==> config.mk <==
export PLATFORM = asap7
export DESIGN_NAME = branch_unit
export DESIGN_NICKNAME = d
export VERILOG_FILES = /design/src/rtl/branch_unit.sv
export SDC_FILE = /design/constraint.sdc
export NUM_CORES = 1
export LEC_CHECK = 0
export BUFFER_PORTS_ARGS = -buffer_cell BUFx2_ASAP7_75t_R
export CAP_MARGIN = 25
export CORE_AREA = 0.8 0.8 16.6 13.7
export CORNER = TC
export CTS_CLUSTER_DIAMETER = 5
export DETAILED_ROUTE_END_ITERATION = 8
export DIE_AREA = 0 0 17.4 14.5
export PLACE_DENSITY = 0.71
export SYNTH_ARGS = -nofsm -noshare
export SYNTH_HDL_FRONTEND = slang
export SYNTH_SLANG_ARGS = --single-unit
==> constraint.sdc <==
# times in ps, capacitances in fF
create_clock -name clk -period 1445 [get_ports clk]
set_input_delay 144.5 -clock clk [delete_from_list [all_inputs] [get_ports clk]]
set_output_delay 144.5 -clock clk [all_outputs]
set_load 10 [all_outputs]
==> src/rtl/branch_unit.sv <==
// Conditional branch/jump unit that owns the program counter.
// A request is accepted in IDLE, evaluated from latched operands in EVAL, then the PC is redirected or advanced.
module branch_unit #(
  parameter int                 WIDTH    = 16,
  parameter logic [WIDTH-1:0]   RESET_PC = '0,
  parameter int                 CNT_W    = 16
) (
  input  logic             clk,
  input  logic             rst,
  input  logic             stall,
  input  logic             br_valid,
  output logic             br_ready,
  input  logic [2:0]       br_cond,
  input  logic             br_signed,
  input  logic [WIDTH-1:0] cmp_a,
  input  logic [WIDTH-1:0] cmp_b,
  input  logic [WIDTH-1:0] br_offset,
  output logic [WIDTH-1:0] pc,
  output logic             redirect,
  output logic             taken,
  output logic [CNT_W-1:0] taken_count,
  output logic             state_dbg
);

  // Handshake: a request transfers on a rising edge where br_valid && br_ready;
  // the requester holds br_valid and payload stable until then. br_ready is
  // combinational and low during reset, stall, or while a branch is in EVAL.

  typedef enum logic {IDLE = 1'b0, EVAL = 1'b1} state_t;

  localparam logic [2:0] C_ALWAYS = 3'b000;
  localparam logic [2:0] C_EQ     = 3'b001;
  localparam logic [2:0] C_NE     = 3'b010;
  localparam logic [2:0] C_LT     = 3'b011;
  localparam logic [2:0] C_GE     = 3'b100;
  localparam logic [2:0] C_GT     = 3'b101;
  localparam logic [2:0] C_LE     = 3'b110;
  localparam logic [2:0] C_NEVER  = 3'b111;

  localparam logic [CNT_W-1:0] CNT_MAX = {CNT_W{1'b1}};

  state_t           state, state_nxt;
  logic             accept, resolve, cond_true;
  logic             lt, eq;
  logic [WIDTH-1:0] lat_a, lat_b, lat_offset, branch_pc;
  logic [2:0]       lat_cond;
  logic             lat_signed;

  always_ff @(posedge clk) begin
    if (rst) state <= IDLE;
    else     state <= state_nxt;
  end

  always_comb begin
    state_nxt = state;
    case (state)
      IDLE:    if (accept) state_nxt = EVAL;
      EVAL:    if (!stall) state_nxt = IDLE;
      default: state_nxt = IDLE;
    endcase
  end

  always_comb begin
    br_ready  = (state == IDLE) && !rst && !stall;
    accept    = br_valid && br_ready;
    resolve   = (state == EVAL) && !stall;
    state_dbg = (state == EVAL);
  end

  // Condition is evaluated only from the values captured at accept.
  always_comb begin
    eq = (lat_a == lat_b);
    if (lat_signed) lt = $signed(lat_a) < $signed(lat_b);
    else            lt = lat_a < lat_b;
    cond_true = 1'b0;
    case (lat_cond)
      C_ALWAYS: cond_true = 1'b1;
      C_EQ:     cond_true = eq;
      C_NE:     cond_true = !eq;
      C_LT:     cond_true = lt;
      C_GE:     cond_true = !lt;
      C_GT:     cond_true = !lt && !eq;
      C_LE:     cond_true = lt || eq;
      C_NEVER:  cond_true = 1'b0;
      default:  cond_true = 1'b0;
    endcase
  end

  always_ff @(posedge clk) begin
    if (rst) begin
      pc          <= RESET_PC;
      redirect    <= 1'b0;
      taken       <= 1'b0;
      taken_count <= '0;
      lat_a       <= '0;
      lat_b       <= '0;
      lat_offset  <= '0;
      lat_cond    <= C_NEVER;
      lat_signed  <= 1'b0;
      branch_pc   <= RESET_PC;
    end else begin
      redirect <= 1'b0;
      taken    <= 1'b0;
      if (accept) begin
        lat_a      <= cmp_a;
        lat_b      <= cmp_b;
        lat_offset <= br_offset;
        lat_cond   <= br_cond;
        lat_signed <= br_signed;
        branch_pc  <= pc;
      end else if (state == IDLE && !stall) begin
        pc <= pc + 1'b1;
      end
      if (resolve) begin
        redirect <= 1'b1;
        taken    <= cond_true;
        // Zero offset is a real target (self-loop), not a "no jump" encoding.
        pc       <= cond_true ? branch_pc + lat_offset : branch_pc + 1'b1;
        if (cond_true && taken_count != CNT_MAX)
          taken_count <= taken_count + 1'b1;
      end
    end
  end

endmodule

# Word level (Yosys, flattened, before mapping)
# Cells that the tools add are included.
# classes
eq_ne,10
mux,10
n_reduce_logical,17
n_addsub,4
n_bitwise,2
order_cmp,2
# op_table
op,count
16-bit two-way mux,4
"16-bit by 1-bit adder with 16-bit output, second input constant",3
16-bit < comparator,2
16-bit adder,1
16-bit equality test,1
"16-bit != test, second input constant",1
"3-bit equality test, second input constant",4
1-bit case mux with 8 select lines,1
1-bit logical AND,7
"3-bit by 2-bit equality test with 1-bit output, second input constant",2
1-bit logical NOT,4
1-bit two-way mux,4
2-bit AND reduction,2
"3-bit by 1-bit equality test with 1-bit output, second input constant",1
3-bit logical NOT,1
"2-bit by 1-bit != test with 1-bit output, second input constant",1
1-bit NOT,2
1-bit case mux with 2 select lines,1
2-bit nonzero test,1
2-bit OR reduction,1
1-bit logical OR,1
# word_totals
ff_bits,103

# Longest topological paths before layout
# Gate-level depths: netlist (run 1).
# logic_depth
depth_word,7
depth_mapped,21
ltp_nobuf,19

# Worst setup path after synthesis (run 1)
# Ideal clock, no wire load.
# synth_path
path_type,reg-to-reg
from,reg lat_b[15]
to,reg pc[12]
slack_ps,763.1
synth_period_minus_slack_ps,681.9
path_buffers,2
arrival_ps,664.5
path_stages_with_launch,21
t_required_ps,1427.6
cell_sequence,DFFHQNx1 > XNOR2x1 > AND4x1 > AND4x2 > AND5x2 > NOR2x1 > OA211x2 > OA21x2 > BUFx6f > BUFx12f > OR3x1 > FAx1 > NAND2x1 > MAJx2 > OR3x1 > AO222x2 > AO22x2 > AOI21x1 > AO32x1 > AO21x1 > OA21x2
# synth_between
elab_chain_cells,7
elab_cells_between_ends,11
cone_classes,2 x order compare; 1 x eq/ne; 4 x mux; 4 x reduce/logical
# synth_lines
element,line,text
from (decl),45,"logic [WIDTH-1:0] lat_a, lat_b, lat_offset, branch_pc;"
from (signal assigned),106,lat_b <= cmp_b;
"16-bit < comparator, on equally long branches","74, 73",
1-bit two-way mux,73,if (lat_signed) lt = $signed(lat_a) < $signed(lat_b);
1-bit logical NOT,"81, 82",
1-bit logical AND,82,C_GT: cond_true = !lt && !eq;
1-bit case mux with 8 select lines (*),76,case (lat_cond)
16-bit two-way mux (*),118,pc <= cond_true ? branch_pc + lat_offset : branch_pc + 1'b1;
16-bit two-way mux (*),114,if (resolve) begin
to (signal assigned),112,pc <= pc + 1'b1;
to (signal assigned),118,
to (decl),18,"output logic [WIDTH-1:0] pc,"
# Mark *: on every way between the ends. The rest lies on a longest branch, timed or not.
# A chain may end at the register's enable or synchronous reset.

# Final worst setup path (run 1)
# Same ends and word-level chain as after synthesis.

==> flow_metrics.tcl, run 1 <==
set metrics [dict create \
    multi_input_area_um2 59.6 \
    first_pass_iters 4 \
    ys_seq_area_share_pct 30.7 \
    cts.repair.resized 0 \
    pin_count 92 \
    fmax_mhz 1400 \
    peakVddDrop_mv 0.816 \
    yosys_warnings 1 \
    dieArea_um2 252 \
    regArea_um2 30.0 \
    grt_overflow 0 \
    coreArea_um2 200 \
    grt_max_degree 92 \
    crit_buf_inv 0 \
    drv_slew 0 \
    area_growth_pct 8.07 \
    skew_ps 6.28 \
    worstHoldPathType "reg -> reg" \
    crit_slowest_cell "AO221x1" \
    p_per_area_nw_per_um2 1760 \
    worst_ep_required_time_ps 1502 \
    ys_seq_elements 103 \
    clock_sinks 103 \
    wl_m2_um 878 \
    wl_m4_um 200 \
    detail_route.wl_per_cell_um 2.05 \
    synth_nets 844 \
    rsz0062_at_grt "no" \
    path_delay_family "compound AO/OA/AOI/OAI gates" \
    finalSetupViolations 0 \
    grt_pass1_vias 6248 \
    synthTopCellsByArea "DFFHQNx1 31%, OA211x2 9.2%, AO21x1 6.5%" \
    critPathMostFrequentCell "OR3x1" \
    clkLatencyLatePin_ps 70 \
    dp.cells 922 \
    cts_setup_buffers 0 \
    dr_wl_m3_um 800 \
    worstPathMaxFanout 25 \
    clk_pin_slew_worst_paths_ps 35 \
    vias 7175 \
    wirelength_mm 1.92 \
    fin_setup_tns_ps 0 \
    async_flop_share_pct 0 \
    hold_viol 0 \
    nNetsFinal 896 \
    worstPathCellList "XNOR2x1, AND4x1, AND4x2, AND5x2, NOR3x1, AO221x1, OR3x1, FAx1, NAND2x1, MAJx2, OR3x1, AO222x2, AO22x2, AOI21x1, AO32x1, AO21x1, OA21x2" \
    cts_tree "done" \
    end_kind "flop" \
    ys_types 46 \
    drc 0 \
    worstSetupPathType "reg -> reg" \
    syn_inst 787 \
    maxSlewHeadroom_pct 23.7 \
    cts_root_buf "BUFx4" \
    nFillCells 1041 \
    worstPathArrival_ps 772 \
    postRouteAntennaNets 0 \
    drt_iter0_drc 188 \
    die_w_um 17.4 \
    netlist_area_um2 97.9 \
    syn_area_per_cell_um2 0.124 \
    tightest_slew_ps 244 \
    start_kind "flop" \
    core.rowCount 47 \
    drv_cap 0 \
    initial_core_util_pct 48.9 \
    cts_buffers 9 \
    gp_congestion 0.538 \
    htree_levels 3 \
    slowest_delay_ps 93 \
    fin_crit_ps 715 \
    fp.dieH_um 14.5 \
    leakage_nw 99.8 \
    drive_gt1_share_pct 41.5 \
    fin_crit_sh_pct 49.5 \
    synth_top_area_cell "DFFHQNx1" \
    via_per_inst 7.65 \
    clk_path_buf_depth 2 \
    synth_top_area_share_pct 30.7 \
    total_power_mw 0.186 \
    layout.cells.non_filler 938 \
    holdBufCountCts 0 \
    dpl.hpwl_mm 1.39 \
    grt_pass1_wl_mm 3.08 \
    status "finished clean" \
    track_usage_pct 9.34 \
    io_buffer_count 91 \
    diodes 0 \
    ys.flop_type "DFFHQNx1" \
]
-- metal layers --
metal | vias up | global-route usage [%] | share of wire [%]
M1 | 2858 | - | -
M2 | 3864 | 25.2 | 46
M3 | 400 | 15.6 | 42
M4 | 53 | 3.17 | 10
M5 | 0 | 1.99 | 2.2
M6 | 0 | 0 | 0
M7 | - | 0 | 0
-- final cells by class --
| type | count | area share (%) |
|---|---|---|
| Clock inverter | 5 | 0.896 |
| Tap cell | 94 | 2.59 |
| Sequential cell | 103 | 28.4 |
| Inverter | 91 | 3.79 |
| Clock buffer | 11 | 1.47 |
| Multi-Input combinational cell | 540 | 56.3 |
| Timing Repair Buffer | 94 | 6.52 |
-- worst paths after layout --
kind,from,endpoint,slack [ps],depth (start not counted)
hold reg to reg,taken_count[10],taken_count[10],68,2
setup reg to reg,lat_b[15],pc[12],730,17
setup / recovery,lat_b[15],pc[12],730,17
hold / removal,taken_count[10],taken_count[10],68,2
-- cell usage in the layout, fill, tap and decap left out, types with 6 or more instances in the layout --
cell and count:
AND2x2 22, AND3x1 31, AO21x1 73, AO221x1 10, AOI21x1 14, AOI22x1 6, BUFx2 91, BUFx4 9
DFFHQNx1 103, INVx1 89, MAJx2 16, NAND2x1 54, NOR2x1 13, OA211x2 77, OA21x2 23, OAI21x1 14
OR2x2 32, OR3x1 47, OR4x1 15, XNOR2x2 34, XOR2x2 12
-- sequential cells by signal, summed over array words and instances, names as in the netlist --
signal / count
branch_pc: 16
lat_a: 16
lat_b: 16
lat_offset: 16
pc: 16
taken_count: 16
lat_cond: 3
lat_signed: 1
redirect: 1
state_dbg: 1
taken: 1
-- worst reg2reg max path: stages, from the launching register on --
cell      delay [ps]
DFFHQNx1          72
XNOR2x1           35
AND4x1            39
AND4x2            40
AND5x2            38
NOR3x1            21
AO221x1           93
OR3x1             58
FAx1              55
NAND2x1           19
MAJx2             33
OR3x1             34
AO222x2           49
AO22x2            33
AOI21x1           21
AO32x1            28
AO21x1            18
OA21x2            20
-- report_power, final --
part,internal (mW),leakage (nW),switching [mW],total (mW)
Sequential,0.0883,22.8,0.00460,0.0929
Clock,0.0234,2.75,0.0317,0.0551
Combinational,0.0179,74.3,0.0199,0.0379
Total,0.130,99.8,0.0561,0.186
-- per-stage QoR --
step | area, µm² | utilization [%] | hold WS (ps) | setup WS, ps
final | 106 | 52.9 | 68.3 | 730
after global routing | 106 | 52.9 | 72.2 | 714
after CTS | 106 | 52.9 | 69.1 | 732
after detailed placement | 103 | 51.6 | 69.7 | 737
after global placement | 103 | 51.6 | 69.0 | 744
after floorplan | 97.9 | - | 65.1 | 763
-- cell families after synthesis --
logic type               count (synthesis)  synth area share [%]
AO/OA/AOI/OAI                          245                  28.8
XOR/XNOR                                49                  8.07
adder cells (fa/ha/maj)                 17                  2.35
buffers and inverters                  144                  8.43
flip-flops                             103                  30.7
AND/OR/NAND/NOR                        229                  21.6
-- Yosys cell counts (4+ instances only) --
library cell / count
DFFHQNx1: 103
INVx1: 90
OA211x2: 77
AO21x1: 73
NAND2x1: 54
OR3x1: 47
BUFx2: 46
XNOR2x2: 34
OR2x2: 32
AND3x1: 31
OA21x2: 23
AND2x2: 22
MAJx2: 16
OR4x1: 15
AOI21x1: 14
OAI21x1: 14
NOR2x1: 13
XOR2x2: 12
AO221x1: 10
AOI22x1: 6
NOR3x1: 5
BUFx3: 4
OA22x2: 4
(Power assumes the default switching activity.)
==> inputs of run 2 (changes only) <==
==> constraint.sdc (replaced) <==
# times in ps, capacitances in fF
create_clock -name clk -period 691 [get_ports clk]
set_input_delay 69.1 -clock clk [delete_from_list [all_inputs] [get_ports clk]]
set_output_delay 69.1 -clock clk [all_outputs]
set_load 10 [all_outputs]
==> flow_metrics.tcl, run 2 (synthesis results as in run 1) <==
set metrics [dict create \
    status "finished clean" \
    fin_crit_sh_pct 91.6 \
    worstSetupPathType "reg -> reg" \
    worstPathArrival_ps 689 \
    initial_core_util_pct 48.9 \
    vias 7203 \
    p_per_area_nw_per_um2 3790 \
    finalSetupViolations 0 \
    maxSlewHeadroom_pct 11.9 \
    grt_overflow 0 \
    holdBufCountCts 0 \
    detail_route.wl_per_cell_um 2.06 \
    min_from "br_offset[3]" \
    hold_viol 0 \
    leakage_nw 102 \
    rrSetupSlack_ps 58 \
    cts_buffers 9 \
    drv_slew 0 \
    hold_depth 2 \
    cts_tree "done" \
    drive_gt1_share_pct 42.0 \
    cts_root_buf "BUFx4" \
    r2r_start "lat_b[15]" \
    grt_pass1_wl_mm 3.08 \
    postRouteAntennaNets 0 \
    worstPathMaxFanout 4 \
    area_growth_pct 8.92 \
    worstHoldPathType "in -> reg" \
    drv_cap 0 \
    layout_commonest_cell "DFFHQNx1" \
    io_buffer_count 91 \
    die_w_um 17.4 \
    layout.cells.most_common_list "103 x DFFHQNx1, 91 x BUFx2, 89 x INVx1" \
    end_kind "flop" \
    grt_max_degree 92 \
    p_clk_share_pct 31.9 \
    clk_pin_slew_worst_paths_ps 34 \
    pwr-share-seq_pct 48.1 \
    cts.repair.resized 0 \
    clk_path_buf_depth 2 \
    skew_ps 6.17 \
    switching_share_pct 29.2 \
    placed_cell_area_um2 104 \
    diodes 0 \
    combPwrFrac_pct 20.0 \
    first_pass_iters 3 \
    clock_sinks 103 \
    worst_ep_required_time_ps 748 \
    grt_pass1_vias 6314 \
    dieArea_um2 252 \
    wirelength_mm 1.94 \
    dpl.hpwl_mm 1.40 \
    coreArea_um2 200 \
    track_usage_pct 9.29 \
    holdPathEnd "lat_offset[3]" \
    htree_levels 3 \
    fin_area_um2 107 \
    fin_setup_tns_ps 0 \
    via_per_inst 7.62 \
    rsz0062_at_grt "no" \
    power_switching_mw 0.118 \
    total_power_mw 0.404 \
    drc 0 \
    fin_crit_ps 633 \
    r2r_cells 18 \
    nNetsFinal 903 \
    fin_util_pct 53.3 \
    peakVddDrop_mv 1.49 \
    pin_count 92 \
    tightest_slew_ps 282 \
    core.rowCount 47 \
    drt_iter0_drc 197 \
    cts_setup_buffers 0 \
    start_kind "flop" \
    fp.dieH_um 14.5 \
    gp_congestion 0.540 \
    worstReg2RegEnd "pc[12]" \
    fmax_mhz 1580 \
    clkLatencyLatePin_ps 70 \
    internal-power_mw 0.286 \
]
run 2: power groups by stage:
| stage | Clock, mW | Sequential (mW) | Combinational, mW |
|---|---|---|---|
| 6_report | 0.129 | 0.194 | 0.0808 |
| 5_1_grt | 0.135 | 0.195 | 0.0846 |
| 4_1_cts | 0.130 | 0.194 | 0.0809 |
| 3_5_place_dp | 0 | 0.202 | 0.0807 |
| 3_3_place_gp | 0 | 0.202 | 0.0805 |
| 2_1_floorplan | 0 | 0.199 | 0.0725 |
run 2: through the flow:
step | cells | hold WS (ps) | setup WS, ps
final | 945 | 26.4 | 58.4
after global routing | 945 | 22.6 | 45.9
after detailed placement | 929 | 68.8 | 64.2
after floorplan | 787 | 65.1 | 9.07
after CTS | 945 | 24.9 | 60.2
after global placement | 929 | 69.3 | 70.6
run 2: final cells by class:
class | instances | area, µm²
Timing Repair Buffer | 101 | 7.57
Clock buffer | 12 | 2.00
Clock inverter | 4 | 0.671
Multi-Input combinational cell | 540 | 59.6
Fill cell | 1056 | 93.5
Tap cell | 94 | 2.74
Sequential cell | 103 | 30.0
Inverter | 91 | 4.01
run 2: per-layer routing:
metal	wire length (µm)	vias to the layer above	GRT usage, %	part of all wire, %
M7	0	-	0	0
M6	0	0	0	0
M5	39	0	1.78	2.0
M4	183	51	2.79	9.4
M3	828	371	15.8	43
M2	892	3911	25.2	46
M1	-	2870	-	-
run 2: worst max-delay path: stages, from the launching register on:
cell and delay, ps:
DFFHQNx1 72, XNOR2x1 35, AND4x1 39, AND4x2 39, AND5x2 38, NOR2x1 11
OA211x2 40, OA21x2 26, OR3x1 35, FAx1 34, NAND2x1 16, MAJx2 31
OR3x1 34, AO222x2 48, AO22x2 33, AOI21x1 21, AO32x1 27, AO21x1 18
OA21x2 20
run 2: worst max path at each step:
| stage | to | startpoint | slack (ps) | cells after the start |
|---|---|---|---|---|
| floorplan | pc[12] | lat_b[15] | 9 | 20 |
| global route | pc[12] | lat_b[15] | 46 | 18 |
| finish | pc[12] | lat_b[15] | 58 | 18 |
| detailed placement | pc[12] | lat_b[15] | 64 | 18 |
| CTS | pc[12] | lat_b[15] | 60 | 18 |
| global placement | pc[12] | lat_b[15] | 71 | 18 |
==> inputs of run 3 (changes only) <==
--- a/config.mk
+++ b/config.mk
@@ -7,12 +7,12 @@
 export LEC_CHECK = 0
 export BUFFER_PORTS_ARGS = -buffer_cell BUFx2_ASAP7_75t_R
 export CAP_MARGIN = 25
-export CORE_AREA = 0.8 0.8 16.6 13.7
+export CORE_AREA = 1 1 16.8 13.9
 export CORNER = TC
 export CTS_CLUSTER_DIAMETER = 5
 export DETAILED_ROUTE_END_ITERATION = 8
-export DIE_AREA = 0 0 17.4 14.5
-export PLACE_DENSITY = 0.71
+export DIE_AREA = 0 0 17.8 14.9
+export PLACE_DENSITY = 0.73
 export SYNTH_ARGS = -nofsm -noshare
 export SYNTH_HDL_FRONTEND = slang
 export SYNTH_SLANG_ARGS = --single-unit
==> constraint.sdc (replaced) <==
# times in ps, capacitances in fF
create_clock -name clk -period 565 [get_ports clk]
set_input_delay 56.5 -clock clk [delete_from_list [all_inputs] [get_ports clk]]
set_output_delay 56.5 -clock clk [all_outputs]
set_load 10 [all_outputs]
==> flow_metrics.tcl, run 3 (synthesis results as in run 1) <==
set metrics [dict create \
    drv_slew 0 \
    hold_depth 2 \
    end_kind "flop" \
    dp_slack_ps -38.8 \
    dp.cells 960 \
    dpl.hpwl_mm 1.43 \
    fmax_mhz 1660 \
    worstSetupPathType "reg -> reg" \
    clk_path_buf_depth 2 \
    start_kind "flop" \
    grt_pass1_vias 6444 \
    cts_tree "done" \
    drc 0 \
    pin_count 92 \
    fp.dieH_um 14.9 \
    fin_crit_ps 603 \
    clk_pin_slew_worst_paths_ps 34 \
    worstReg2RegEnd "pc[12]" \
    rsz0062_at_grt "yes" \
    cts_root_buf "BUFx4" \
    core.rowCount 47 \
    worstPathArrival_ps 661 \
    clkLatencyLatePin_ps 70 \
    skew_ps 6.18 \
    worstPathMaxFanout 3 \
    die_w_um 17.8 \
    worstPathCellList "INVx1, AO22x1, OA211x2, OA22x2, BUFx3, OAI21x1, OA211x2, BUFx3, OAI21x1, AND3x1, OR2x2, FAx1, NAND2x1, MAJx2, OR3x1, AO222x2, AO22x2, AOI21x1, AO32x1, AO21x1, OA21x2" \
    fin_crit_sh_pct 107 \
    drv_cap 0 \
    clock_sinks 103 \
    crit_slowest_cell "DFFHQNx1" \
    holdBufCountCts 0 \
    gp_congestion 0.538 \
    r2r_start "lat_a[13]" \
    finalSetupViolations 6 \
    violations "negative setup slack" \
    slowest_delay_ps 65 \
    dieArea_um2 265 \
    detail_route.wl_per_cell_um 2.03 \
    holdPathEnd "lat_offset[14]" \
    diodes 0 \
    tightest_slew_ps 235 \
    status "complete, but fails checks" \
    peakVddDrop_mv 1.99 \
    grt_overflow 0 \
    via_per_inst 7.52 \
    postRouteAntennaNets 0 \
    min_from "br_offset[14]" \
    total_power_mw 0.513 \
    leakage_nw 110 \
    coreArea_um2 200 \
    vias 7419 \
    nFillCells 1055 \
    nNetsFinal 944 \
    r2r_cells 21 \
    worst_ep_required_time_ps 623 \
    drt_iter0_drc 194 \
    initial_core_util_pct 48.9 \
    area_growth_pct 13.0 \
    layout.cells.non_filler 986 \
    htree_levels 3 \
    cts_buffers 9 \
    setup_ws_ps -38.4 \
    layout_commonest_cell "DFFHQNx1" \
    hold_viol 0 \
    drive_gt1_share_pct 44.7 \
    grt_pass1_wl_mm 3.19 \
    wirelength_mm 2.01 \
    track_usage_pct 9.02 \
    worstHoldPathType "in -> reg" \
    io_buffer_count 91 \
    p_per_area_nw_per_um2 4640 \
    maxSlewHeadroom_pct 26.7 \
    layout.cells.most_common_list "103 x DFFHQNx1, 93 x BUFx2, 89 x INVx1" \
    grt_max_degree 92 \
    rrSetupSlack_ps -38 \
    first_pass_iters 4 \
]
run 3: cell count changes in the layout (fill, tap and decap cells not counted), sizes merged:
cell / change
INV: -2
BUF: +43
run 3: report_power, final:
part	switching (mW)	leakage (nW)	total (mW)	internal, mW
logic	0.0543	83.3	0.110	0.0553
clock network	0.0784	3.69	0.166	0.0879
registers	0.0113	22.8	0.237	0.226
run 3: routing by layer:
layer | global-route usage (%) | part of all wire, % | vias to the layer above | wire, µm
M7 | 0 | 0 | - | 0
M6 | 0 | 0 | 0 | 0
M5 | 1.68 | 1.6 | 0 | 32
M4 | 3.28 | 11 | 44 | 219
M3 | 15.4 | 43 | 437 | 853
M2 | 23.9 | 45 | 3987 | 900
M1 | - | - | 2951 | -
run 3: layout make-up:
| cell class | count | area [µm²] | share of cell area, % |
|---|---|---|---|
| inverter | 91 | 4.01 | 3.62 |
| tap | 94 | 2.74 | 2.48 |
| sequential | 103 | 30.0 | 27.2 |
| clock buffer | 14 | 2.38 | 2.15 |
| multi-input combinational | 540 | 59.7 | 53.9 |
| timing repair buffer | 142 | 11.3 | 10.2 |
| clock inverter | 2 | 0.467 | 0.422 |
run 3: what timing repair did:
action / in CTS / in global routing
pin swaps: 13 / 13
setup endpoints to repair: 6 / 11
setup buffers: 5 / 6
endpoints found under the hold margin: 0 / 0
gates resized for setup: 0 / 7
run 3: how the worst max path moves through the flow:
stage | from | slack, ps | to
final | lat_a[13] | -38 | pc[12]
after global routing | lat_a[13] | -57 | pc[12]
after CTS | lat_b[12] | -43 | pc[12]
after detailed placement | lat_a[13] | -39 | pc[12]
after global placement | lat_a[13] | -36 | pc[12]
after floorplan | lat_b[15] | -106 | pc[12]
run 3: stage by stage:
step	utilization [%]	hold WS (ps)	area [µm²]	TNS, ps
floorplan	-	65.1	97.9	-493
detailed placement	53.3	69.6	107	-138
CTS	54.9	12.3	110	-163
global route	55.3	8.76	111	-274
global placement	53.3	69.3	107	-123
finish	55.3	13.2	111	-156
run 3: critical path, delay by kind of cell, from the launching register on:
| family | cells | cell delay [ps] |
|---|---|---|
| flip-flops | 1 | 65 |
| buffers and inverters | 3 | 53 |
| AO/OA/AOI/OAI | 12 | 313 |
| AND/OR/NAND/NOR | 4 | 95 |
| adder cells (fa/ha/maj) | 2 | 63 |
